--- src/rtl/fetch_pkg.sv ---
// Shared types and defaults for the instruction fetch unit.
// Consumed by fetch_fifo and fetch_controller (optional macro FETCH_PERF_CNT_EN lives in the top).
package fetch_pkg;

    localparam int unsigned         INSTR_W        = 16;
    localparam int unsigned         FETCH_ADDR_W   = 16;
    localparam logic [15:0]         FETCH_RESET_PC = 16'h0000;

    typedef enum logic [1:0] {
        ST_BOOT = 2'd0,
        ST_RUN  = 2'd1,
        ST_HALT = 2'd2
    } fetch_state_e;

endpackage

--- src/rtl/fetch_fifo.sv ---
// Synchronous prefetch FIFO holding {pc, instr} pairs with push/pop/flush.
// Head is presented combinationally from storage; occupancy is exported for issue throttling.
module fetch_fifo
    import fetch_pkg::*;
#(
    parameter int unsigned DEPTH  = 2,
    parameter int unsigned ADDR_W = FETCH_ADDR_W
) (
    input  logic                      clk,
    input  logic                      rst,
    input  logic                      i_push,
    input  logic [ADDR_W-1:0]         i_push_pc,
    input  logic [INSTR_W-1:0]        i_push_instr,
    input  logic                      i_pop,
    input  logic                      i_flush,
    output logic [ADDR_W-1:0]         o_head_pc,
    output logic [INSTR_W-1:0]        o_head_instr,
    output logic                      o_empty,
    output logic [$clog2(DEPTH):0]    o_count
);

    localparam int unsigned        PTR_W    = $clog2(DEPTH);
    localparam logic [PTR_W:0]     FULL_CNT = (PTR_W + 1)'(DEPTH);

    logic [ADDR_W-1:0]  r_pc_mem    [DEPTH];
    logic [INSTR_W-1:0] r_instr_mem [DEPTH];
    logic [PTR_W-1:0]   r_wr_ptr;
    logic [PTR_W-1:0]   r_rd_ptr;
    logic [PTR_W:0]     r_count;
    logic               w_push;
    logic               w_pop;

    assign w_pop  = i_pop && (r_count != '0) && !i_flush;
    assign w_push = i_push && !i_flush && ((r_count != FULL_CNT) || w_pop);

    always_ff @(posedge clk) begin
        if (w_push) begin
            r_pc_mem[r_wr_ptr]    <= i_push_pc;
            r_instr_mem[r_wr_ptr] <= i_push_instr;
        end
    end

    always_ff @(posedge clk) begin
        if (rst || i_flush) begin
            r_wr_ptr <= '0;
            r_rd_ptr <= '0;
            r_count  <= '0;
        end else begin
            if (w_push) r_wr_ptr <= r_wr_ptr + 1'b1;
            if (w_pop)  r_rd_ptr <= r_rd_ptr + 1'b1;
            case ({w_push, w_pop})
                2'b10:   r_count <= r_count + 1'b1;
                2'b01:   r_count <= r_count - 1'b1;
                default: r_count <= r_count;
            endcase
        end
    end

    assign o_head_pc    = r_pc_mem[r_rd_ptr];
    assign o_head_instr = r_instr_mem[r_rd_ptr];
    assign o_empty      = (r_count == '0);
    assign o_count      = r_count;

endmodule

--- src/rtl/fetch_controller.sv ---
// Fetch sequencer: owns the PC, strobes instruction memory, buffers returns, feeds decode.
// Define FETCH_PERF_CNT_EN to add saturating stall/fetch counters (D_StallCount, D_FetchCount).
module fetch_controller
    import fetch_pkg::*;
#(
    parameter int unsigned        ADDR_W     = FETCH_ADDR_W,
    parameter logic [ADDR_W-1:0]  RESET_PC   = FETCH_RESET_PC,
    parameter int unsigned        FIFO_DEPTH = 2
) (
    input  logic                clk,
    input  logic                rst,
    output logic [ADDR_W-1:0]   A_InstrAddress,
    output logic                C_IMRead,
    input  logic [INSTR_W-1:0]  D_Instruction,
    input  logic                C_Redirect,
    input  logic [ADDR_W-1:0]   A_RedirectTarget,
    input  logic                C_Halt,
    output logic [INSTR_W-1:0]  D_IfInstr,
    output logic [ADDR_W-1:0]   A_IfPC,
    output logic                C_IfValid,
    input  logic                C_IdReady,
`ifdef FETCH_PERF_CNT_EN
    output logic [15:0]         D_StallCount,
    output logic [15:0]         D_FetchCount,
`endif
    output logic                C_Idle
);

    localparam int unsigned CNT_W = $clog2(FIFO_DEPTH) + 1;

    fetch_state_e        r_state;
    logic [ADDR_W-1:0]   r_pc;
    logic [ADDR_W-1:0]   r_tag;
    logic                r_inflight;
    logic [ADDR_W-1:0]   r_hold_pc;
    logic [INSTR_W-1:0]  r_hold_instr;

    logic [CNT_W-1:0]    w_count;
    logic [CNT_W:0]      w_occupancy;
    logic                w_empty;
    logic                w_deq;
    logic                w_issue;
    logic                w_push;
    logic [ADDR_W-1:0]   w_head_pc;
    logic [INSTR_W-1:0]  w_head_instr;

    fetch_fifo #(
        .DEPTH  (FIFO_DEPTH),
        .ADDR_W (ADDR_W)
    ) u_fifo (
        .clk          (clk),
        .rst          (rst),
        .i_push       (w_push),
        .i_push_pc    (r_tag),
        .i_push_instr (D_Instruction),
        .i_pop        (w_deq),
        .i_flush      (C_Redirect),
        .o_head_pc    (w_head_pc),
        .o_head_instr (w_head_instr),
        .o_empty      (w_empty),
        .o_count      (w_count)
    );

    assign w_deq  = !w_empty && C_IdReady;
    assign w_push = r_inflight && !C_Redirect;

    // The in-flight word already owns a slot; a same-cycle pop frees one.
    assign w_occupancy = {1'b0, w_count} + {{CNT_W{1'b0}}, r_inflight}
                       - {{CNT_W{1'b0}}, w_deq};
    assign w_issue     = !rst && (r_state == ST_RUN) && !C_Redirect && !C_Halt
                       && (w_occupancy < (CNT_W + 1)'(FIFO_DEPTH));

    always_ff @(posedge clk) begin
        if (rst) begin
            r_state      <= ST_BOOT;
            r_pc         <= RESET_PC;
            r_tag        <= '0;
            r_inflight   <= 1'b0;
            r_hold_pc    <= '0;
            r_hold_instr <= '0;
        end else begin
            r_inflight <= w_issue;
            if (C_Redirect) begin
                r_pc <= A_RedirectTarget;
            end else if (w_issue) begin
                r_tag <= r_pc;
                r_pc  <= r_pc + 1'b1;
            end
            if (!w_empty) begin
                r_hold_pc    <= w_head_pc;
                r_hold_instr <= w_head_instr;
            end
            case (r_state)
                ST_BOOT: r_state <= ST_RUN;
                ST_RUN:  if (C_Halt)  r_state <= ST_HALT;
                ST_HALT: if (!C_Halt) r_state <= ST_RUN;
                default: r_state <= ST_BOOT;
            endcase
        end
    end

    assign A_InstrAddress = r_pc;
    assign C_IMRead       = w_issue;
    assign C_IfValid      = !w_empty;
    assign D_IfInstr      = w_empty ? r_hold_instr : w_head_instr;
    assign A_IfPC         = w_empty ? r_hold_pc    : w_head_pc;
    assign C_Idle         = (r_state == ST_HALT) && w_empty && !r_inflight;

`ifdef FETCH_PERF_CNT_EN
    logic [15:0] r_stall_cnt;
    logic [15:0] r_fetch_cnt;

    always_ff @(posedge clk) begin
        if (rst) begin
            r_stall_cnt <= '0;
            r_fetch_cnt <= '0;
        end else begin
            if (C_IfValid && !C_IdReady && (r_stall_cnt != '1)) r_stall_cnt <= r_stall_cnt + 1'b1;
            if (w_issue && (r_fetch_cnt != '1))                 r_fetch_cnt <= r_fetch_cnt + 1'b1;
        end
    end

    assign D_StallCount = r_stall_cnt;
    assign D_FetchCount = r_fetch_cnt;
`endif

endmodule
--- config.mk ---
export PLATFORM = asap7
export DESIGN_NAME = fetch_controller
export DESIGN_NICKNAME = d
export VERILOG_FILES = /design/src/rtl/fetch_pkg.sv /design/src/rtl/fetch_fifo.sv /design/src/rtl/fetch_controller.sv
export SDC_FILE = /design/constraint.sdc
export NUM_CORES = 1
export LEC_CHECK = 0
export ABC_AREA = 1
export BUFFER_PORTS_ARGS = -buffer_cell BUFx2_ASAP7_75t_R
export CORE_AREA = 1.2 1.2 12.4 20.9
export CORNER = TC
export DETAILED_ROUTE_END_ITERATION = 8
export DIE_AREA = 0 0 13.6 22.1
export SETUP_SLACK_MARGIN = 50.0
export SLEW_MARGIN = 20
export SYNTH_ARGS = -nofsm -noshare
export SYNTH_HDL_FRONTEND = slang
export SYNTH_SLANG_ARGS = --single-unit
--- constraint.sdc ---
# times in ps, capacitances in fF
create_clock -name clk -period 450 [get_ports clk]
set_input_delay 22.5 -clock clk [delete_from_list [all_inputs] [get_ports clk]]
set_output_delay 22.5 -clock clk [all_outputs]
set_load 1 [all_outputs]
==> impl_metrics.tcl, run 1 <==
set metrics [dict create \
    r2r-start "u_fifo.o_count[0]$_SDFFE_PP0P_" \
    ys_ff_latch 136 \
    slew_headroom_pct 41.35 \
    yosys.cell_count.top_type "DFFHQNx1" \
    wl_m3_microns 996 \
    syn_nets 738 \
    clk_latency_ps 85 \
    grt-ovfl-total 0 \
    fin_crit_sh_pct 84.08 \
    ant_nets 0 \
    hp-class "in -> reg" \
    arrival_ps 356 \
    antenna_cells_inserted 0 \
    wl_m2_microns 685 \
    whs_path_depth 6 \
    hold_viol 0 \
    finalMaxSlewViolations 0 \
    viasPerCell 6.170 \
    drv_cap 0 \
    status "finished, final reports clean" \
    cp-start-kind "register" \
    fin_crit_ps 378.4 \
    required_ps 428 \
    async_flop_share_pct 0 \
    start_util_pct 43.55 \
    core_sq_um 216.3 \
    syn_to_final_growth_pct 20.44 \
    cts_buffers 17 \
    hold_path.startpoint "rst" \
    drive_gt1_share_pct 42.05 \
    crit_type "reg -> out" \
    clockBufferDepth 2 \
    cts_root_buffer "BUFx4" \
    routed_wl_mm 1.838 \
    fin_skew_ps 5.589 \
    path_max_fanout 20 \
    dr.max_layer_used "M5" \
    r2r_end "u_fifo.r_pc_mem[0][5]$_DFFE_PP_" \
    grt_max_degree 66 \
    regToRegSetupSlack_ps 81 \
    die_area_sq_um 300.6 \
    ctsResizeCount 0 \
    htree_num_levels 4 \
    clock-sinks 136 \
    grt_pass1_vias 6324 \
    nets 893 \
    port_buffers 87 \
    gp_congestion 0.5200 \
    io-pin-count 88 \
    drt_iter0_drc 68 \
    powerDensity_mw_per_mm2 7927 \
    avgSynthCellArea_sq_um 0.1343 \
    syn_area_sq_um 94.17 \
    die_h_microns 22.10 \
    drc 0 \
    seq_area_frac_synth_pct 42.11 \
    synth.largest_area_cell "DFFHQNx1" \
    rsz0062_at_grt "false" \
    ir_drop_mv 7.460 \
    synth_top_area_share_pct 42.11 \
    clkTransAtPathRegs_ps 14 \
    dpl.hpwl_mm 1.289 \
    worstMarginPinSlew_ps 187.7 \
    vias 6244 \
    synth_area_leaders "DFFHQNx1, NAND2x1, NOR2x1" \
    fin_setup_tns_ps 0 \
    r2r_cells 7 \
    cts_tree "done" \
    total_power_uw 899.1 \
    synth_cells 701 \
    grtUsageTotal_pct 7.828 \
    setup_violations 0 \
    drtPass1Iterations 3 \
    die_w_microns 13.60 \
    yosys_warnings 1 \
    end_kind "output port" \
    fmaxAchievable_ghz 2.643 \
    yosysUniqueCellTypes 30 \
    synthTopCellsByCount "DFFHQNx1, NAND2x1, INVx1, NOR2x1, OA21x2" \
    p_leak_nw 109.8 \
    ys.flop_type "DFFHQNx1" \
    wl_per_cell_microns 1.816 \
    m4_length_microns 109 \
    whs_endpoint "u_fifo.o_count[0]$_SDFFE_PP0P_" \
    num_rows 72 \
    grt_pass1_wl_mm 3.015 \
]
-- per-stage QoR --
| stage | cells | area [sq um] | setup WS (ps) | hold slack, ps | utilization [%] |
|---|---|---|---|---|---|
| 2_1_floorplan | 701 | 94.17 | 185.5 | 30.27 | - |
| 3_3_place_gp | 892 | 100.7 | 97.76 | 52.15 | 46.59 |
| 6_report | 1012 | 113.4 | 71.63 | 5.546 | 52.45 |
| 4_1_cts | 1012 | 113.4 | 67.51 | 2.638 | 52.45 |
| 5_1_grt | 1012 | 113.4 | 57.08 | 3.300 | 52.45 |
| 3_5_place_dp | 894 | 101.0 | 91.41 | 51.66 | 46.72 |
-- layer usage --
metal  track usage [%]  vias up
M1                   -     2581
M2               15.46     3389
M3               17.53      218
M4               2.470       56
M5               2.303        0
M6                   0        0
M7                   0        -
-- registers in the layout, indices dropped and copies added, names as in the netlist, named ones only --
name	cells
r_state	2
u_fifo.r_instr_mem	32
r_hold_pc	16
u_fifo.r_rd_ptr	1
A_InstrAddress	16
u_fifo.r_pc_mem	32
u_fifo.r_wr_ptr	1
u_fifo.o_count	2
r_hold_instr	16
r_inflight	1
r_tag	16
-- logic make-up (layout without fill, tap and decap cells) --
family | after synthesis | in the layout | synth area share (%)
flops | 136 | 136 | 42.11
xor+xnor | 11 | 11 | 1.873
buf+inv | 122 | 289 | 8.732
simple gates | 230 | 230 | 22.25
compound gates | 202 | 202 | 25.03
-- critical path, stage by stage (launching register included) --
cell and delay (ps):
DFFHQNx1 88, NAND2x2 32, INVx2 43, BUFx6f 45
AOI22x1 29, BUFx2 25
-- where the power goes --
group | switching, mW | total, mW | internal (mW)
registers | 0.00963 | 0.397 | 0.388
logic | 0.0480 | 0.0914 | 0.0433
clock network | 0.139 | 0.411 | 0.272
-- what timing repair did --
action,4_1_cts,5_1_grt
hold buffers,87,0
endpoints found under the hold margin,55,0
setup buffers,0,0
-- final cells by class --
type | instances | area (sq um)
clock buffers | 30 | 5.963
clock inverters | 1 | 0.07290
fillers | 1176 | 102.8
inverters | 76 | 3.426
multi-input cells | 443 | 46.29
flip-flops and latches | 136 | 39.67
well taps | 144 | 4.199
repair buffers | 182 | 13.79
-- how the worst max path moves through the flow --
stage,slack [ps],start,to
after floorplan,186,u_fifo.o_count[1]$_SDFFE_PP0P_,u_fifo.r_instr_mem[0][0]$_DFFE_PP_
after global placement,98,rst,r_state[1]$_SDFFE_PP0P_
after detailed placement,91,u_fifo.o_count[0]$_SDFFE_PP0P_,u_fifo.r_pc_mem[0][11]$_DFFE_PP_
after CTS,68,u_fifo.o_count[0]$_SDFFE_PP0P_,A_IfPC[3]
after global routing,57,u_fifo.o_count[0]$_SDFFE_PP0P_,A_IfPC[3]
final,72,u_fifo.o_count[0]$_SDFFE_PP0P_,A_IfPC[3]
-- placed cells by master, fill, tap and decap left out, drive strengths merged --
master	count
AND2	53
AND3	25
AO21	47
AOI21	41
AOI211	16
AOI22	32
BUF	212
DFFHQN	136
INV	77
NAND2	75
NAND3	2
NOR2	72
NOR3	2
OA21	53
OA211	1
OAI21	12
OR3	1
XNOR2	2
XOR2	9
Power figures use the tool's default switching activity.
==> run 2: changes to the inputs <==
Settings changed: PLACE_DENSITY from default to 0.66.
Clock period 450 ps to 340 ps, I/O delays scaled along.
==> run 2 against run 1 <==
Critical path depth fell by 1; die area did not move; setup slack got worse by 32 ps; sequential power rose by 32%; utilization rose by 1.9 points; sequential cell count did not move; global-route usage rose by 0.14 points; first-iteration DRC count rose by 43%; largest cell class unchanged.
==> impl_metrics.tcl, run 2 (synthesized netlist as in run 1, its figures left out) <==
set metrics [dict create \
    p_clk_share_pct 43.2 \
    fin_crit_ps 300.8 \
    port_buffers 87 \
    final_area_sq_um 117.5 \
    p_leak_nw 120.3 \
    powerDensity_mw_per_mm2 9763 \
    fillers 1108 \
    die_w_microns 13.60 \
    dpl.hpwl_mm 1.293 \
    io-pin-count 88 \
    drive_gt1_share_pct 44.51 \
    p_seq_share_pct 45.8 \
    antenna_cells_inserted 0 \
    vias 6410 \
    grtUsageTotal_pct 7.970 \
    place_area_sq_um 101.7 \
    top_regs "u_fifo.r_instr_mem (32), u_fifo.r_pc_mem (32)" \
    htree_num_levels 4 \
    slew_headroom_pct 51.60 \
    drt_iter0_drc 97 \
    dp_cells 902 \
    arrival_ps 284 \
    grt_pass1_wl_mm 3.071 \
    final_cell_mix "BUFx2, DFFHQNx1, INVx1, NAND2x1, NOR2x1" \
    hold_path.startpoint "A_RedirectTarget[12]" \
    setup_violations 0 \
    path_max_fanout 64 \
    end_kind "output port" \
    ir_drop_mv 5.873 \
    nets 925 \
    core_sq_um 216.3 \
    routed_wl_mm 1.917 \
    viasPerCell 6.134 \
    clockBufferDepth 2 \
    grt-ovfl-total 0 \
    die_area_sq_um 300.6 \
    fin_setup_tns_ps 0 \
    fin_crit_sh_pct 88.47 \
    worstMarginPinSlew_ps 154.9 \
    grt_pass1_vias 6464 \
    finalMaxSlewViolations 0 \
    sw_frac_of_total_pct 23.90 \
    internal_power_uw 873.2 \
    drv_cap 0 \
    hp-class "in -> reg" \
    whs_endpoint "A_InstrAddress[12]$_SDFFE_PP0P_" \
    rsz0062_at_grt "true" \
    clkTransAtPathRegs_ps 16 \
    cp-start-kind "register" \
    crit_type "reg -> out" \
    hold_viol 0 \
    grt_max_degree 65 \
    clock-sinks 136 \
    cts_root_buffer "BUFx4" \
    status "finished, final reports clean" \
    power_frac_comb_pct 11.0 \
    drtPass1Iterations 4 \
    power_switching_uw 274.3 \
    cts_tree "done" \
    multiInputGateArea_sq_um 46.44 \
    gp_congestion 0.5276 \
    layout_commonest_cell "BUFx2" \
    regToRegSetupSlack_ps 54 \
    clk_latency_ps 84 \
    whs_path_depth 6 \
    r2r_end "u_fifo.r_instr_mem[1][13]$_DFFE_PP_" \
    r2r-start "u_fifo.o_count[1]$_SDFFE_PP0P_" \
    drc 0 \
    r2r_cells 8 \
    syn_to_final_growth_pct 24.82 \
    num_rows 72 \
    fin_skew_ps 5.723 \
    fmaxAchievable_ghz 3.324 \
    cts_buffers 17 \
    stdcell_count 1045 \
    required_ps 323 \
    ant_nets 0 \
    start_util_pct 43.55 \
    die_h_microns 22.10 \
    area.sequential_sq_um 39.69 \
    wl_per_cell_microns 1.834 \
]
-- run 2: per-stage QoR --
stage	total power [mW]	worst slack (ps)	hold slack (ps)	utilization (%)
CTS	1.152	40.14	0.9394	53.90
floorplan	0.6249	75.50	24.77	-
detailed placement	0.6469	47.60	46.31	47.02
global placement	0.6455	54.41	46.22	47.02
finish	1.148	39.20	2.308	54.36
global route	1.175	27.28	0.02583	54.36
-- run 2: critical path: stages, from the launching register on --
cell and delay (ps):
DFFHQNx2 65, BUFx16f 34, OA21x2 40, AOI22x1 19, BUFx3 22
-- run 2: power by group through the flow --
stage / Clock (mW) / Combinational (mW) / Sequential [mW]
final: 0.496 / 0.127 / 0.525
after global routing: 0.516 / 0.134 / 0.525
after CTS: 0.501 / 0.126 / 0.525
after detailed placement: 0 / 0.107 / 0.540
after global placement: 0 / 0.106 / 0.540
after floorplan: 0 / 0.0874 / 0.537
-- run 2: area by class of cell --
cell class                 instances  area share (%)
multi-input combinational        443           39.51
sequential                       136           33.76
timing repair buffer             214           15.54
clock buffer                      24           4.068
tap                              144           3.572
inverter                          76           2.989
clock inverter                     8          0.5582
-- run 2: worst max-delay path by stage --
stage	startpoint	endpoint	cells past startpoint	slack, ps
2_1_floorplan	u_fifo.o_count[1]$_SDFFE_PP0P_	u_fifo.r_instr_mem[0][0]$_DFFE_PP_	8	76
3_3_place_gp	u_fifo.o_count[1]$_SDFFE_PP0P_	u_fifo.o_count[1]$_SDFFE_PP0P_	9	54
3_5_place_dp	u_fifo.o_count[1]$_SDFFE_PP0P_	u_fifo.o_count[1]$_SDFFE_PP0P_	9	48
4_1_cts	u_fifo.o_count[0]$_SDFFE_PP0P_	A_IfPC[3]	6	40
5_1_grt	u_fifo.o_count[0]$_SDFFE_PP0P_	A_IfPC[14]	6	27
6_report	register	A_IfPC[11]	4	39
-- run 2: metal layers --
metal / track usage [%] / routed length (microns) / up-vias
M7: 0 / 0 / -
M5: 2.155 / 50 / 0
M3: 18.30 / 1069 / 235
M4: 2.242 / 111 / 54
M6: 0 / 0 / 0
M2: 15.60 / 686 / 3475
M1: - / - / 2646
-- run 2: timing repair --
item / CTS / global route
gates cloned: 3 / 2
setup buffers: 14 / 1
endpoints found under the setup margin: 38 / 82
pin swaps: 14 / 2
gates resized for setup: 36 / 22
endpoints found under the hold margin: 55 / 1
hold buffers: 90 / 1
==> run 3: changes to the inputs <==
--- a/constraint.sdc
+++ b/constraint.sdc
@@ -4,2 +4,2 @@
 set_output_delay 17 -clock clk [all_outputs]
-set_load 1 [all_outputs]
+set_load 2 [all_outputs]
==> run 3 against run 2 <==
Clock power up 9.3%; sequential cell count unchanged; clock skew down 0.85 ps; wire length up 1.3%; non-clock buffer count up 14; combinational power up 4%; via count up 1.0%; sequential share of layout area down 0.66 points; total power up 4.5%; critical endpoint is now A_IfPC[14]; global-route usage up 0.11 points.
==> impl_metrics.tcl, run 3 (synthesized netlist as in run 1, its figures left out) <==
set metrics [dict create \
    status "finished, final reports clean" \
    hold_viol 0 \
    syn_to_final_growth_pct 27.30 \
    r2r-start "u_fifo.o_count[1]$_SDFFE_PP0P_" \
    drt_iter0_drc 51 \
    io-pin-count 88 \
    drv_cap 0 \
    fin_crit_ps 303.9 \
    p_clk_share_pct 45.2 \
    dp_cells 903 \
    clkTransAtPathRegs_ps 14 \
    htree_num_levels 4 \
    cp-start-kind "register" \
    die_h_microns 22.10 \
    p_seq_share_pct 43.8 \
    slew_headroom_pct 54.10 \
    path_max_fanout 7 \
    required_ps 323 \
    dpl.hpwl_mm 1.296 \
    stdcell_count 1058 \
    gp_congestion 0.5331 \
    fmaxAchievable_ghz 3.290 \
    grt_pass1_vias 6476 \
    vias 6475 \
    power_switching_uw 266.4 \
    die_w_microns 13.60 \
    worst_slack_ps 36.06 \
    grt_pass1_wl_mm 3.095 \
    arrival_ps 287 \
    sw_frac_of_total_pct 22.22 \
    grtUsageTotal_pct 8.083 \
    p_leak_nw 125.8 \
    clock-sinks 136 \
    internal_power_uw 932.7 \
    clockBufferDepth 2 \
    fin_skew_ps 4.870 \
    ir_drop_mv 6.656 \
    port_buffers 87 \
    grt-ovfl-total 0 \
    cts_buffers 17 \
    nets 939 \
    ant_nets 0 \
    layout_commonest_cell "BUFx2" \
    drtPass1Iterations 4 \
    grt_max_degree 43 \
    finalMaxSlewViolations 0 \
    power_frac_comb_pct 11.0 \
    start_util_pct 43.55 \
    num_rows 72 \
    rsz0062_at_grt "true" \
    powerDensity_mw_per_mm2 10000 \
    fin_crit_sh_pct 89.39 \
    crit_type "reg -> out" \
    final_cell_mix "BUFx2, DFFHQNx1, INVx1, NAND2x1, NOR2x1" \
    setup_violations 0 \
    die_area_sq_um 300.6 \
    routed_wl_mm 1.941 \
    total_power_mw 1.199 \
    cts_root_buffer "BUFx4" \
    end_kind "output port" \
    top_regs "u_fifo.r_instr_mem (32), u_fifo.r_pc_mem (32)" \
    antenna_cells_inserted 0 \
    hold_path.startpoint "C_Halt" \
    fin_setup_tns_ps 0 \
    drc 0 \
    startpoint "u_fifo.o_count[0]$_SDFFE_PP0P_" \
    core_sq_um 216.3 \
    fillers 1121 \
    clk_latency_ps 84 \
    dp_slack_ps 47.64 \
    wl_per_cell_microns 1.835 \
    regToRegSetupSlack_ps 58 \
    drive_gt1_share_pct 45.30 \
    hp-class "in -> reg" \
    worstMarginPinSlew_ps 146.9 \
    viasPerCell 6.120 \
    cts_tree "done" \
]
[run 3: changes by cell type in the layout (fill, tap and decap cells not counted), sizes merged]
cell	change
INV	-7
BUF	+20
[run 3: power by group through the flow]
stage	Combinational, mW	Clock, mW	Sequential (mW)
after detailed placement	0.109	0	0.540
after global placement	0.108	0	0.540
final	0.132	0.542	0.526
after global routing	0.139	0.562	0.526
after floorplan	0.0895	0	0.537
after CTS	0.130	0.545	0.526
[run 3: cell type report]
class / instances / area (sq um) / area share (%)
clock buffer: 30 / 5.919 / 4.938
clock inverter: 1 / 0.07290 / 0.06081
inverter: 76 / 3.528 / 2.943
multi-input combinational: 443 / 46.44 / 38.74
sequential: 136 / 39.69 / 33.11
tap: 144 / 4.199 / 3.503
timing repair buffer: 228 / 20.03 / 16.71
[run 3: critical path, cell delays in order, from the launching register on]
cell	delay (ps)
DFFHQNx1	65
NAND2x2	27
BUFx6f	25
INVx8	12
BUFx12f	23
AOI22x1	19
BUFx3	24
[run 3: through the flow]
stage | utilization, % | instance area [sq um] | hold slack (ps)
after floorplan | - | 94.17 | 24.77
after global placement | 47.06 | 101.8 | 46.18
after detailed placement | 47.06 | 101.8 | 46.39
after CTS | 54.67 | 118.2 | 0.3673
after global routing | 55.43 | 119.9 | 0.1369
final | 55.43 | 119.9 | 3.033
[run 3: repair_timing]
action | CTS | global route
setup buffers | 18 | 5
pin swaps | 9 | 13
resized for setup | 57 | 15
endpoints found under the hold margin | 55 | 6
hold buffers | 89 | 6
endpoints found under the setup margin | 37 | 59
gates cloned | 4 | 2
[run 3: worst paths after layout]
path / cells after the start / to
setup / recovery: 6 / A_IfPC[14]
hold reg to reg: 2 / r_state[0]$_SDFFE_PP0P_
hold / removal: 6 / r_state[0]$_SDFFE_PP0P_
setup reg to reg: 8 / u_fifo.r_instr_mem[1][12]$_DFFE_PP_
[run 3: metal layers]
layer / GRT usage [%] / wire [microns] / vias to the layer above / part of all wire (%)
M1: - / - / 2673 / -
M2: 15.33 / 686 / 3513 / 35
M3: 18.61 / 1089 / 233 / 56
M4: 2.604 / 115 / 56 / 5.9
M5: 2.316 / 50 / 0 / 2.6
M6: 0 / 0 / 0 / 0
M7: 0 / 0 / - / 0
